==> src/rtl/rca_serial_if.sv <==
// Operand/result handshake bundle for rca_serial.
// The ovf wire exists only when RCA_SERIAL_OVF_EN is defined.
interface rca_serial_if #(
  parameter int WIDTH = 8
);
  logic             in_valid;
  logic             in_ready;
  logic [WIDTH-1:0] a;
  logic [WIDTH-1:0] b;
  logic             cin;
  logic             out_valid;
  logic             out_ready;
  logic [WIDTH-1:0] sum;
  logic             cout;
`ifdef RCA_SERIAL_OVF_EN
  logic             ovf;
`endif

  modport master (
    output in_valid, a, b, cin, out_ready,
`ifdef RCA_SERIAL_OVF_EN
    input  ovf,
`endif
    input  in_ready, out_valid, sum, cout
  );

  modport slave (
    input  in_valid, a, b, cin, out_ready,
`ifdef RCA_SERIAL_OVF_EN
    output ovf,
`endif
    output in_ready, out_valid, sum, cout
  );
endinterface

==> src/rtl/rca_serial.sv <==
// Multi-cycle ripple-carry adder: DIGIT bits of a+b+cin per clock over WIDTH/DIGIT steps.
// Optional signed-overflow output enabled by RCA_SERIAL_OVF_EN.
//
// state | meaning
// IDLE  | in_ready=1, waiting for operands
// CALC  | one DIGIT-bit slice added per cycle, LSB digit first
// DONE  | out_valid=1, result held until out_ready
module rca_serial #(
  parameter int WIDTH = 8,
  parameter int DIGIT = 2
) (
  input  logic       clk,
  input  logic       rst_n,
  rca_serial_if.slave bus
);
  localparam int N  = WIDTH / DIGIT;
  localparam int CW = (N > 1) ? $clog2(N) : 1;

  typedef enum logic [1:0] {IDLE, CALC, DONE} state_t;

  state_t           state, state_nxt;
  logic [WIDTH-1:0] a_sh, b_sh, sum_q, sum_nxt;
  logic             carry, cout_q;
  logic [CW-1:0]    cnt;
  logic [DIGIT:0]   slice;
  logic             accept, step, last, in_ready, out_valid;

  assign slice = {1'b0, a_sh[DIGIT-1:0]} + {1'b0, b_sh[DIGIT-1:0]} + {{DIGIT{1'b0}}, carry};
  assign last  = (cnt == CW'(N - 1));

  // Completed digits collect in the top of sum_sh; the final digit lands above them.
  generate
    if (N == 1) begin : g_single
      assign sum_nxt = slice[DIGIT-1:0];
    end else begin : g_multi
      logic [WIDTH-DIGIT-1:0] sum_sh;
      assign sum_nxt = {slice[DIGIT-1:0], sum_sh};
      always_ff @(posedge clk or negedge rst_n) begin
        if (!rst_n)    sum_sh <= '0;
        else if (step) sum_sh <= sum_nxt[WIDTH-1:DIGIT];
      end
    end
  endgenerate

  always_ff @(posedge clk or negedge rst_n) begin
    if (!rst_n) state <= IDLE;
    else        state <= state_nxt;
  end

  always_comb begin
    state_nxt = state;
    in_ready  = 1'b0;
    out_valid = 1'b0;
    accept    = 1'b0;
    step      = 1'b0;
    case (state)
      IDLE: begin
        in_ready = 1'b1;
        if (bus.in_valid) begin
          accept    = 1'b1;
          state_nxt = CALC;
        end
      end
      CALC: begin
        step = 1'b1;
        if (last) state_nxt = DONE;
      end
      DONE: begin
        out_valid = 1'b1;
        if (bus.out_ready) state_nxt = IDLE;
      end
      default: state_nxt = IDLE;
    endcase
  end

  always_ff @(posedge clk or negedge rst_n) begin
    if (!rst_n) begin
      a_sh   <= '0;
      b_sh   <= '0;
      carry  <= 1'b0;
      cnt    <= '0;
      sum_q  <= '0;
      cout_q <= 1'b0;
    end else if (accept) begin
      a_sh  <= bus.a;
      b_sh  <= bus.b;
      carry <= bus.cin;
      cnt   <= '0;
    end else if (step) begin
      a_sh  <= a_sh >> DIGIT;
      b_sh  <= b_sh >> DIGIT;
      carry <= slice[DIGIT];
      if (last) begin
        sum_q  <= sum_nxt;
        cout_q <= slice[DIGIT];
      end else begin
        cnt <= cnt + 1'b1;
      end
    end
  end

`ifdef RCA_SERIAL_OVF_EN
  logic a_msb, b_msb, ovf_q;

  always_ff @(posedge clk or negedge rst_n) begin
    if (!rst_n) begin
      a_msb <= 1'b0;
      b_msb <= 1'b0;
      ovf_q <= 1'b0;
    end else if (accept) begin
      a_msb <= bus.a[WIDTH-1];
      b_msb <= bus.b[WIDTH-1];
    end else if (step && last) begin
      ovf_q <= (a_msb == b_msb) && (sum_nxt[WIDTH-1] != a_msb);
    end
  end

  assign bus.ovf = ovf_q;
`endif

  assign bus.in_ready  = in_ready;
  assign bus.out_valid = out_valid;
  assign bus.sum       = sum_q;
  assign bus.cout      = cout_q;
endmodule

==> src/flat_wrapper.sv <==
// flat-port wrapper written by rule: the top's interface ports become plain ports
module rca_serial_flat 
#(
  parameter int WIDTH = 8,
  parameter int DIGIT = 2
)
  (clk, rst_n, bus_in_valid, bus_a, bus_b, bus_cin, bus_out_ready, bus_in_ready, bus_out_valid, bus_sum, bus_cout);
  rca_serial_if #(.WIDTH(WIDTH)) bus_i ();
  input  logic clk;
  input  logic rst_n;
  input wire logic [$bits(bus_i.in_valid)-1:0] bus_in_valid;
  input wire logic [$bits(bus_i.a)-1:0] bus_a;
  input wire logic [$bits(bus_i.b)-1:0] bus_b;
  input wire logic [$bits(bus_i.cin)-1:0] bus_cin;
  input wire logic [$bits(bus_i.out_ready)-1:0] bus_out_ready;
  output wire logic [$bits(bus_i.in_ready)-1:0] bus_in_ready;
  output wire logic [$bits(bus_i.out_valid)-1:0] bus_out_valid;
  output wire logic [$bits(bus_i.sum)-1:0] bus_sum;
  output wire logic [$bits(bus_i.cout)-1:0] bus_cout;
  assign bus_i.in_valid = bus_in_valid;
  assign bus_i.a = bus_a;
  assign bus_i.b = bus_b;
  assign bus_i.cin = bus_cin;
  assign bus_i.out_ready = bus_out_ready;
  assign bus_in_ready = bus_i.in_ready;
  assign bus_out_valid = bus_i.out_valid;
  assign bus_sum = bus_i.sum;
  assign bus_cout = bus_i.cout;
  rca_serial #(.WIDTH(WIDTH), .DIGIT(DIGIT)) u_core (.clk(clk), .rst_n(rst_n), .bus(bus_i));
endmodule
==> config.mk <==
export PLATFORM = asap7
export DESIGN_NAME = rca_serial_flat
export DESIGN_NICKNAME = d
export VERILOG_FILES = /design/src/rtl/rca_serial_if.sv /design/src/rtl/rca_serial.sv /design/src/flat_wrapper.sv
export SDC_FILE = /design/constraint.sdc
export NUM_CORES = 1
export LEC_CHECK = 0
export BUFFER_PORTS_ARGS = -buffer_cell BUFx2_ASAP7_75t_R
export CAP_MARGIN = 20
export CORE_MARGIN = 0.75
export CORE_UTILIZATION = 60
export CORNER = WC
export DETAILED_ROUTE_END_ITERATION = 12
export MAX_ROUTING_LAYER = M5
export PLACE_DENSITY = 0.88
export SYNTH_ARGS = -nofsm -noshare
export SYNTH_HDL_FRONTEND = slang
export SYNTH_SLANG_ARGS = --single-unit
export TNS_END_PERCENT = 20
==> constraint.sdc <==
# times in ps, capacitances in fF
create_clock -name clk -period 940 [get_ports clk]
set_clock_uncertainty 20 [all_clocks]
set_input_delay 188 -clock clk [delete_from_list [all_inputs] [get_ports clk]]
set_output_delay 188 -clock clk [all_outputs]
set_load 2 [all_outputs]
==> flow_summary.ini, run 1 <==
[outcome]
status = complete, no violations

[timing]
finalHoldViolCount = 0
setup_tns_ps = 0
worstMarginPinSlew_ps = 246
rsz0062_at_grt = no
fin_hold_ws_ps = 62.5
slew-limit-headroom = 0.233
finalSetupViolCount = 0
slew_violations = 0
fin_crit_ps = 668
min_period_over_period = 0.710
timing.fmax_mhz = 1500

[placed_design]
gp_congestion = 0.518
portBuffers = 31
place_inst = 265
hpwl_um = 303

[clocking]
path_clk_slew_ps = 47
clock_latency_ps = 76
postCtsSetupBuffers = 0
cts_tree = done
cts_buffer_depth = 2
cts_sinks = 36
cts_inserted_buffers = 5
cts_resized = 0
cts_hold_buf = 0
h-tree-depth = 2
root_buffer = BUFx2

[global_routing]
grt_pass1_vias = 1607
grt_pass1_wl_um = 699
grt.total_usage = 0.107
grt_overflow_total = 0
grt_max_degree = 37

[layout]
syn2layout_area_growth_pct = 15.8
diodes = 0
nets = 247
stdcell_count = 272
fillers = 242
drive_above_1_share = 0.237

[worst_setup_path]
r2r_slack_ps = 479
worstSetupPathType = reg2out
crit_chain = INVx1, AND2x4, BUFx2
worst_ep_required_time_ps = 732
r2r_end = u_core.a_sh[7]
cp.arrival_ps = 460
r2r_cells = 2
crit_slowest_cell = DFFASRHQNx1
endpoint_kind = output pin
cp_max_fo = 18
worstSetupEndpoint = bus_out_valid
r2r-start = u_core.state[1]
setup.worst_path.start_class = flip-flop
critPathMaxStageDelay_ps = 193
crit_start = u_core.state[1]

[drt]
wl_per_cell_um = 1.48
vias = 1634
dr.pass1.iters = 3
viasPerCell = 6.01
wl_um = 403
drt-initial-drc-count = 24
drc = 0
final_antenna_net_count = 0

[power_and_ir_drop]
p_switching_mw = 0.0657
seq_power_share = 0.472
netSwitchingFraction = 0.395
clkPwrFrac = 0.114
power_density_mw_per_mm2 = 5380
power_frac_comb = 0.413
leakage_nw = 241
p_int_mw = 0.100
max-vdd-ir-drop_v = 0.00159

[worst_hold_path]
hold_class = reg2reg

[synth]
ys.warnings.count = 1
yosysSeqAreaShare = 0.511
synth_area_um2 = 26.7
synth.avg_cell_area_um2 = 0.163
synth_cell_types = 24
syn_inst = 164
yosys_register_bits = 36

[floorplanning]
fp-row-count = 24
ioPinCount = 32
core-area_um2 = 43.0
die_width_um = 8.17
die_y_um = 8.17
start_util = 0.621
dieArea_um2 = 66.8

[job]
drv_cap = 0
synth_stat cells, drive strengths merged:
| library cell | count | area share |
|---|---|---|
| NOR2 | 2 | 0.0065 |
| BUF | 13 | 0.060 |
| AOI21 | 15 | 0.065 |
| FA | 2 | 0.015 |
| OA21 | 8 | 0.031 |
| AO21 | 2 | 0.0065 |
| NOR3 | 1 | 0.011 |
| INV | 36 | 0.060 |
| AOI221 | 13 | 0.099 |
| AO32 | 4 | 0.017 |
| DFFASRHQN | 36 | 0.51 |
| AND3 | 23 | 0.075 |
| TIEHI | 1 | 0.0016 |
| AO22 | 1 | 0.0055 |
| AND2 | 3 | 0.017 |
| OAI21 | 2 | 0.0087 |
| NAND2 | 2 | 0.0087 |
state kept, by name, summed over array words and instances (netlist names):
signal	flops
u_core.a_sh	8
u_core.carry	1
u_core.bus.cout	1
u_core.bus.sum	8
u_core.g_multi.sum_sh	6
u_core.b_sh	8
u_core.state	2
u_core.cnt	2
area by class of cell:
cell class | count | area [µm²] | area share
Sequential cell | 36 | 13.6 | 0.441
Clock buffer | 7 | 0.642 | 0.0207
Multi-Input combinational cell | 78 | 9.83 | 0.317
Inverter | 36 | 1.60 | 0.0518
Tie cell | 36 | 1.57 | 0.0509
Timing Repair Buffer | 31 | 2.26 | 0.0730
Tap cell | 48 | 1.40 | 0.0452
worst max-delay path, delay by kind of cell (launching register included):
kind | cells | cell delay (ps)
buffers and inverters | 2 | 135
DFF | 1 | 193
and+or+nand+nor | 1 | 57
power groups by stage:
stage                     sequential [mW]  clock, mW  combinational, mW
after floorplan                    0.0743          0             0.0698
after global placement             0.0792          0             0.0676
after detailed placement           0.0798          0             0.0692
after CTS                          0.0785     0.0193             0.0694
after global routing               0.0801     0.0203             0.0736
final                              0.0785     0.0190             0.0688
routing by layer:
layer | track usage | vias up | wire [µm]
M1 | - | 623 | -
M2 | 0.177 | 887 | 139
M3 | 0.164 | 94 | 203
M4 | 0.0248 | 30 | 35
M5 | 0.0398 | 0 | 25
M6 | - | 0 | 0
M7 | - | - | 0
per-stage QoR:
step                worst slack [ps]  utilization  instance area (µm²)  total power, mW
floorplan                        523            -                 28.3            0.144
global placement                 371        0.704                 30.3            0.147
detailed placement               368        0.704                 30.3            0.149
CTS                              275        0.719                 31.0            0.167
global route                     255        0.719                 31.0            0.174
finish                           272        0.719                 31.0            0.166
placed cells by master (no fill, tap or decap), types with 2 or more instances in the layout:
master and instances:
AND2x4 2, AND3x1 23, AO21x1 2, AO32x1 4, AOI21x1 15, AOI221x1 13
BUFx2 37, DFFASRHQNx1 36, FAx1 2, INVx1 35, NOR2x1 2, OA21x2 8
OAI21x1 2, TIEHIx1 36
worst min-delay path by stage:
stage / cells past startpoint / slack, ps / to / startpoint
final: 1 / 63 / u_core.bus.sum[7] / u_core.bus.sum[7]
after floorplan: 1 / 61 / u_core.bus.cout / u_core.bus.cout
after global routing: 1 / 67 / u_core.bus.sum[0] / u_core.bus.sum[0]
after global placement: 1 / 63 / u_core.bus.sum[0] / u_core.bus.sum[0]
after CTS: 1 / 63 / u_core.bus.sum[0] / u_core.bus.sum[0]
after detailed placement: 1 / 64 / u_core.bus.sum[0] / u_core.bus.sum[0]
logic make-up after synthesis:
kind of cell             synth area share
AO/OA/AOI/OAI                       0.233
buffers and inverters               0.120
adder cells (fa/ha/maj)            0.0153
flip-flops                          0.511
other                             0.00164
AND/OR/NAND/NOR                     0.119
Power figures use the tool's default switching activity.
==> inputs of run 2 (changes only) <==
--- a/config.mk
+++ b/config.mk
@@ -8,11 +8,11 @@
 export BUFFER_PORTS_ARGS = -buffer_cell BUFx2_ASAP7_75t_R
 export CAP_MARGIN = 20
 export CORE_MARGIN = 0.75
-export CORE_UTILIZATION = 60
+export CORE_UTILIZATION = 57
 export CORNER = WC
 export DETAILED_ROUTE_END_ITERATION = 12
 export MAX_ROUTING_LAYER = M5
-export PLACE_DENSITY = 0.88
+export PLACE_DENSITY = 0.84
 export SYNTH_ARGS = -nofsm -noshare
 export SYNTH_HDL_FRONTEND = slang
 export SYNTH_SLANG_ARGS = --single-unit
==> constraint.sdc (replaced) <==
# times in ps, capacitances in fF
create_clock -name clk -period 680 [get_ports clk]
set_clock_uncertainty 20 [all_clocks]
set_input_delay 136 -clock clk [delete_from_list [all_inputs] [get_ports clk]]
set_output_delay 136 -clock clk [all_outputs]
set_load 2 [all_outputs]
==> run 2 against run 1 <==
Hold slack got worse by 0.087 ps. First-iteration DRC count rose by 38%. Clock power rose by 84%. Cell area rose by 1.4%. Combinational power rose by 39%. Sequential cell count did not move. Sequential power rose by 36%. Register-to-register slack got worse by 260 ps. Critical endpoint is now bus_in_ready. Highest routed layer unchanged.
==> flow_summary.ini, run 2 (same netlist as run 1, synthesis figures left out) <==
[outcome]
status = complete, no violations

[floorplanning]
ioPinCount = 32
dieArea_um2 = 69.7
die_y_um = 8.35
start_util = 0.582
die_width_um = 8.35
core-area_um2 = 45.9
fp-row-count = 25

[clocking]
cts_resized = 0
cts_tree = done
cts_inserted_buffers = 5
postCtsSetupBuffers = 0
clock_latency_ps = 77
cts_hold_buf = 0
h-tree-depth = 2
root_buffer = BUFx2
cts_buffer_depth = 2
path_clk_slew_ps = 50
cts_sinks = 36

[job]
drv_cap = 0

[power_and_ir_drop]
netSwitchingFraction = 0.383
power_frac_comb = 0.403
clkPwrFrac = 0.147
max-vdd-ir-drop_v = 0.00206
p_switching_mw = 0.0912
power_density_mw_per_mm2 = 7580
leakage_nw = 248
seq_power_share = 0.450
p_int_mw = 0.146

[placed_design]
post_dp_cell_area_um2 = 30.4
gp_congestion = 0.546
hpwl_um = 284
dp_slack_ps = 217
portBuffers = 31

[timing]
setup_tns_ps = 0
fin_hold_ws_ps = 62.4
rsz0062_at_grt = no
finalHoldViolCount = 0
fin_crit_ps = 528
finalSetupViolCount = 0
min_period_over_period = 0.777
slew_violations = 0
worstMarginPinSlew_ps = 245
timing.fmax_mhz = 1890
slew-limit-headroom = 0.236
finalWorstSetupSlack_ps = 152

[drt]
viasPerCell = 5.87
routed-wl-m3_um = 197
drc = 0
drt-initial-drc-count = 33
wl_per_cell_um = 1.42
dr_wl_m4_um = 35
wl_m2_um = 142
wl_um = 392
final_antenna_net_count = 0
vias = 1621
dr.pass1.iters = 4

[layout]
stdcell_area_um2 = 31.4
fillers = 249
syn2layout_area_growth_pct = 17.5
mostFrequentLayoutCells = 37 x BUFx2, 36 x DFFASRHQNx1, 36 x TIEHIx1
final_common_cell = BUFx2
nets = 248
drive_above_1_share = 0.243
final_util = 0.683
diodes = 0

[worst_setup_path]
endpoint_kind = output pin
cp.arrival_ps = 372
worstSetupPathType = reg2out
r2r_cells = 3
worst_ep_required_time_ps = 524
setup.worst_path.start_class = flip-flop
cp_max_fo = 17

[global_routing]
grt_pass1_vias = 1559
grt_pass1_wl_um = 684
grt.total_usage = 0.102
grt_overflow_total = 0
grt_max_degree = 37

[worst_hold_path]
hold_class = reg2reg
hold_depth = 1
run 2: cell count changes in the layout (fill, tap and decap cells not counted), sizes merged:
cell,before,now
BUF,38,40
run 2: metal layers:
metal / vias to the layer above / GRT usage / share of wire
M5: 0 / 0.0280 / 0.043
M3: 95 / 0.155 / 0.50
M4: 28 / 0.0327 / 0.089
M2: 872 / 0.171 / 0.36
M6: 0 / - / 0
M7: - / - / 0
M1: 626 / - / -
run 2: stage by stage:
step	instances	power [mW]
5_1_grt	276	0.249
4_1_cts	276	0.239
3_5_place_dp	268	0.205
6_report	276	0.238
2_1_floorplan	199	0.199
3_3_place_gp	268	0.203
run 2: path summary, 6_finish.rpt:
kind | start | endpoint | slack (ps)
min | u_core.g_multi.sum_sh[3] | u_core.g_multi.sum_sh[1] | 62
max in group asynchronous | rst_n | u_core.a_sh[5] | 513
max reg2reg | u_core.state[0] | u_core.b_sh[7] | 220
min reg2reg | u_core.g_multi.sum_sh[3] | u_core.g_multi.sum_sh[1] | 62
min in group asynchronous | rst_n | u_core.state[0] | 75
max | u_core.state[0] | bus_in_ready | 152
run 2: layout make-up:
type	count	area, µm²	area share
Clock buffer	8	0.948	0.0302
Multi-Input combinational cell	78	9.83	0.313
Tap cell	50	1.46	0.0464
Inverter	36	1.60	0.0511
Tie cell	36	1.57	0.0502
Sequential cell	36	13.6	0.435
Timing Repair Buffer	32	2.33	0.0743
run 2: power by group through the flow:
| stage | combinational, mW | clock, mW | sequential (mW) |
|---|---|---|---|
| 2_1_floorplan | 0.0964 | 0 | 0.103 |
| 3_3_place_gp | 0.0949 | 0 | 0.108 |
| 3_5_place_dp | 0.0962 | 0 | 0.109 |
| 4_1_cts | 0.0966 | 0.0353 | 0.107 |
| 5_1_grt | 0.103 | 0.0372 | 0.109 |
| 6_report | 0.0959 | 0.0350 | 0.107 |
run 2: worst max-delay path, stage by stage (launching register included):
cell and delay (ps):
DFFASRHQNx1 173, AND2x4 75, BUFx2 43
==> inputs of run 3 (changes only) <==
--- a/config.mk
+++ b/config.mk
@@ -5,14 +5,15 @@
 export SDC_FILE = /design/constraint.sdc
 export NUM_CORES = 1
 export LEC_CHECK = 0
+export ABC_AREA = 1
 export BUFFER_PORTS_ARGS = -buffer_cell BUFx2_ASAP7_75t_R
 export CAP_MARGIN = 20
 export CORE_MARGIN = 0.75
-export CORE_UTILIZATION = 57
+export CORE_UTILIZATION = 52
 export CORNER = WC
 export DETAILED_ROUTE_END_ITERATION = 12
 export MAX_ROUTING_LAYER = M5
-export PLACE_DENSITY = 0.84
+export PLACE_DENSITY = 0.8
 export SYNTH_ARGS = -nofsm -noshare
 export SYNTH_HDL_FRONTEND = slang
 export SYNTH_SLANG_ARGS = --single-unit
==> constraint.sdc (replaced) <==
# times in ps, capacitances in fF
create_clock -name clk -period 430 [get_ports clk]
set_clock_uncertainty 20 [all_clocks]
set_input_delay 86 -clock clk [delete_from_list [all_inputs] [get_ports clk]]
set_output_delay 86 -clock clk [all_outputs]
set_load 2 [all_outputs]
==> run 3 against run 2 <==
Cell area increased by 17%. Sequential cell count unchanged. First-iteration DRC count increased by 3.0%. Non-clock buffer count increased by 15. Global-route usage decreased by 0.45 points. Hold slack got worse by 57 ps. Count of clock-buffer cells in the layout decreased by 1. Via count increased by 14%. Critical path depth increased by 1. Worst setup slack got worse by 140 ps. Register-to-register slack got worse by 190 ps.
==> flow_summary.ini, run 3 <==
[outcome]
status = complete, no violations

[synth]
synth-adder-area-share = 0.0135
synth.most_common_cell = INVx1
yosys_register_bits = 36
synth_area_um2 = 30.1
synth_xor_area_frac = 0
synth.avg_cell_area_um2 = 0.146
yosysSeqAreaShare = 0.453
synth_comb_area_leader = simple AND/OR/NAND/NOR gates
yosysTopAreaCellShare = 0.453
ys.warnings.count = 1
synthTopCellsByArea = DFFASRHQNx1 45%, NAND2x1 12%, NOR3x1 10%, INVx1 6.1%, NOR2x1 4.4%
ys_async_sr_fraction = 1.00
ys_top_cells_by_count = 42 x INVx1, 40 x NAND2x1, 36 x DFFASRHQNx1
synth_cell_types = 23
yosys.area.top_type = DFFASRHQNx1
synth_compound_area_frac = 0.107
synthSimpleGateAreaFrac = 0.326
synthFlopType = DFFASRHQNx1
syn_inst = 207

[worst_setup_path]
critPathTopFamily = flip-flops
crit_start = u_core.state[1]
crit_slowest_cell = DFFASRHQNx1
cp.arrival_ps = 308
r2r-start = u_core.state[1]
cp_num_buf_inv = 2
crit_chain = BUFx3, NOR2x1, BUFx3
crit_top_cell = BUFx3
setup.worst_path.start_class = flip-flop
worst_ep_required_time_ps = 324
cp_max_fo = 3
worstSetupPathType = reg2out
endpoint_kind = output pin
critPathMaxStageDelay_ps = 129

[layout]
drive_above_1_share = 0.219
mostFrequentLayoutCells = 46 x BUFx2, 41 x INVx1, 40 x NAND2x1
final_common_cell = BUFx2
stdcell_count = 342
stdcell_area_um2 = 36.7
diodes = 0
nets = 310
syn2layout_area_growth_pct = 21.7
final_util = 0.666

[global_routing]
grt_overflow_total = 0
grt_pass1_wl_um = 775
grt_max_degree = 37
grt_pass1_vias = 1856
grt.total_usage = 0.0980

[placed_design]
gp_congestion = 0.556
post_dp_cell_area_um2 = 35.1
hpwl_um = 326
place_inst = 325
portBuffers = 31

[drt]
final_antenna_net_count = 0
dr.pass1.iters = 2
vias = 1848
dr_wl_m4_um = 31
wl_m2_um = 171
drc = 0
viasPerCell = 5.40
wl_um = 444
wl_per_cell_um = 1.30
drt-initial-drc-count = 34
routed-wl-m3_um = 219

[clocking]
path_clk_slew_ps = 52
h-tree-depth = 2
root_buffer = BUFx2
cts_buffer_depth = 2
clock_latency_ps = 80
cts_inserted_buffers = 5
cts_tree = done
cts_sinks = 36

[timing]
rsz0062_at_grt = no
fin_crit_ps = 414
timing.fmax_mhz = 2410
finalHoldViolCount = 0
fin_hold_ws_ps = 5.19
min_period_over_period = 0.963
slew-limit-headroom = 0.258
slew_violations = 0
worstMarginPinSlew_ps = 237
finalSetupViolCount = 0

[job]
drv_cap = 0

[worst_hold_path]
hold_class = in2reg
min_from = bus_a[6]

[floorplanning]
die_width_um = 9.11
core-area_um2 = 55.1
die_y_um = 9.11
start_util = 0.547
dieArea_um2 = 83.0
fp-row-count = 27
ioPinCount = 32

[power_and_ir_drop]
power.total_mw = 0.456
leakage_nw = 296
max-vdd-ir-drop_v = 0.00333
power_density_mw_per_mm2 = 12400
run 3: logic make-up (layout without fill, tap and decap cells):
group / count (synthesis) / count (layout)
flops: 36 / 36
fa+ha+maj: 2 / 2
compound gates: 28 / 28
simple gates: 87 / 87
other cells: 1 / 36
buf+inv: 53 / 99
run 3: timing repair:
item	in CTS	in global routing
pin swaps	1	1
hold buffers	0	3
resized for setup	1	1
hold endpoints to repair	0	3
endpoints found under the setup margin	6	2
setup buffers	1	5
run 3: tightest hold or removal path: stages:
cell and delay (ps):
BUFx2 23, INVx1 13, OAI22x1 12
run 3: layer usage:
| layer | track usage | share of wire | vias up |
|---|---|---|---|
| M2 | 0.169 | 0.39 | 1001 |
| M4 | 0.0242 | 0.070 | 24 |
| M5 | 0.0307 | 0.047 | 0 |
| M7 | - | 0 | - |
| M1 | - | - | 748 |
| M3 | 0.146 | 0.49 | 75 |
| M6 | - | 0 | 0 |
run 3: power breakdown:
| group | switching (mW) | internal (mW) |
|---|---|---|
| clock | 0.0266 | 0.0258 |
| combinational | 0.157 | 0.0960 |
| sequential | 0.0235 | 0.127 |
run 3: final cells by class:
cell class | count | area [µm²]
clock inverter | 1 | 0.102
multi-input combinational | 117 | 13.5
fill | 297 | 18.4
tie | 36 | 1.57
inverter | 44 | 1.98
tap | 54 | 1.57
clock buffer | 7 | 0.773
timing repair buffer | 47 | 3.57
sequential | 36 | 13.6
run 3: metrics by stage:
step | TNS, ps | worst slack [ps]
finish | 0 | 15.9
global route | 0 | 0.995
CTS | -7.13 | -7.13
detailed placement | -106 | -26.6
global placement | -89.0 | -22.6
floorplan | 0 | 76.7
run 3: path summary, 6_finish.rpt:
check / to / slack, ps / cells after the start
worst max-delay path: bus_out_valid / 16 / 3
worst min-delay path: u_core.a_sh[6] / 5 / 3
worst max register to register: u_core.a_sh[7] / 33 / 5
worst min register to register: u_core.a_sh[6] / 68 / 1
max in group asynchronous: u_core.a_sh[2] / 307 / 1
min in group asynchronous: u_core.bus.sum[5] / 26 / 1
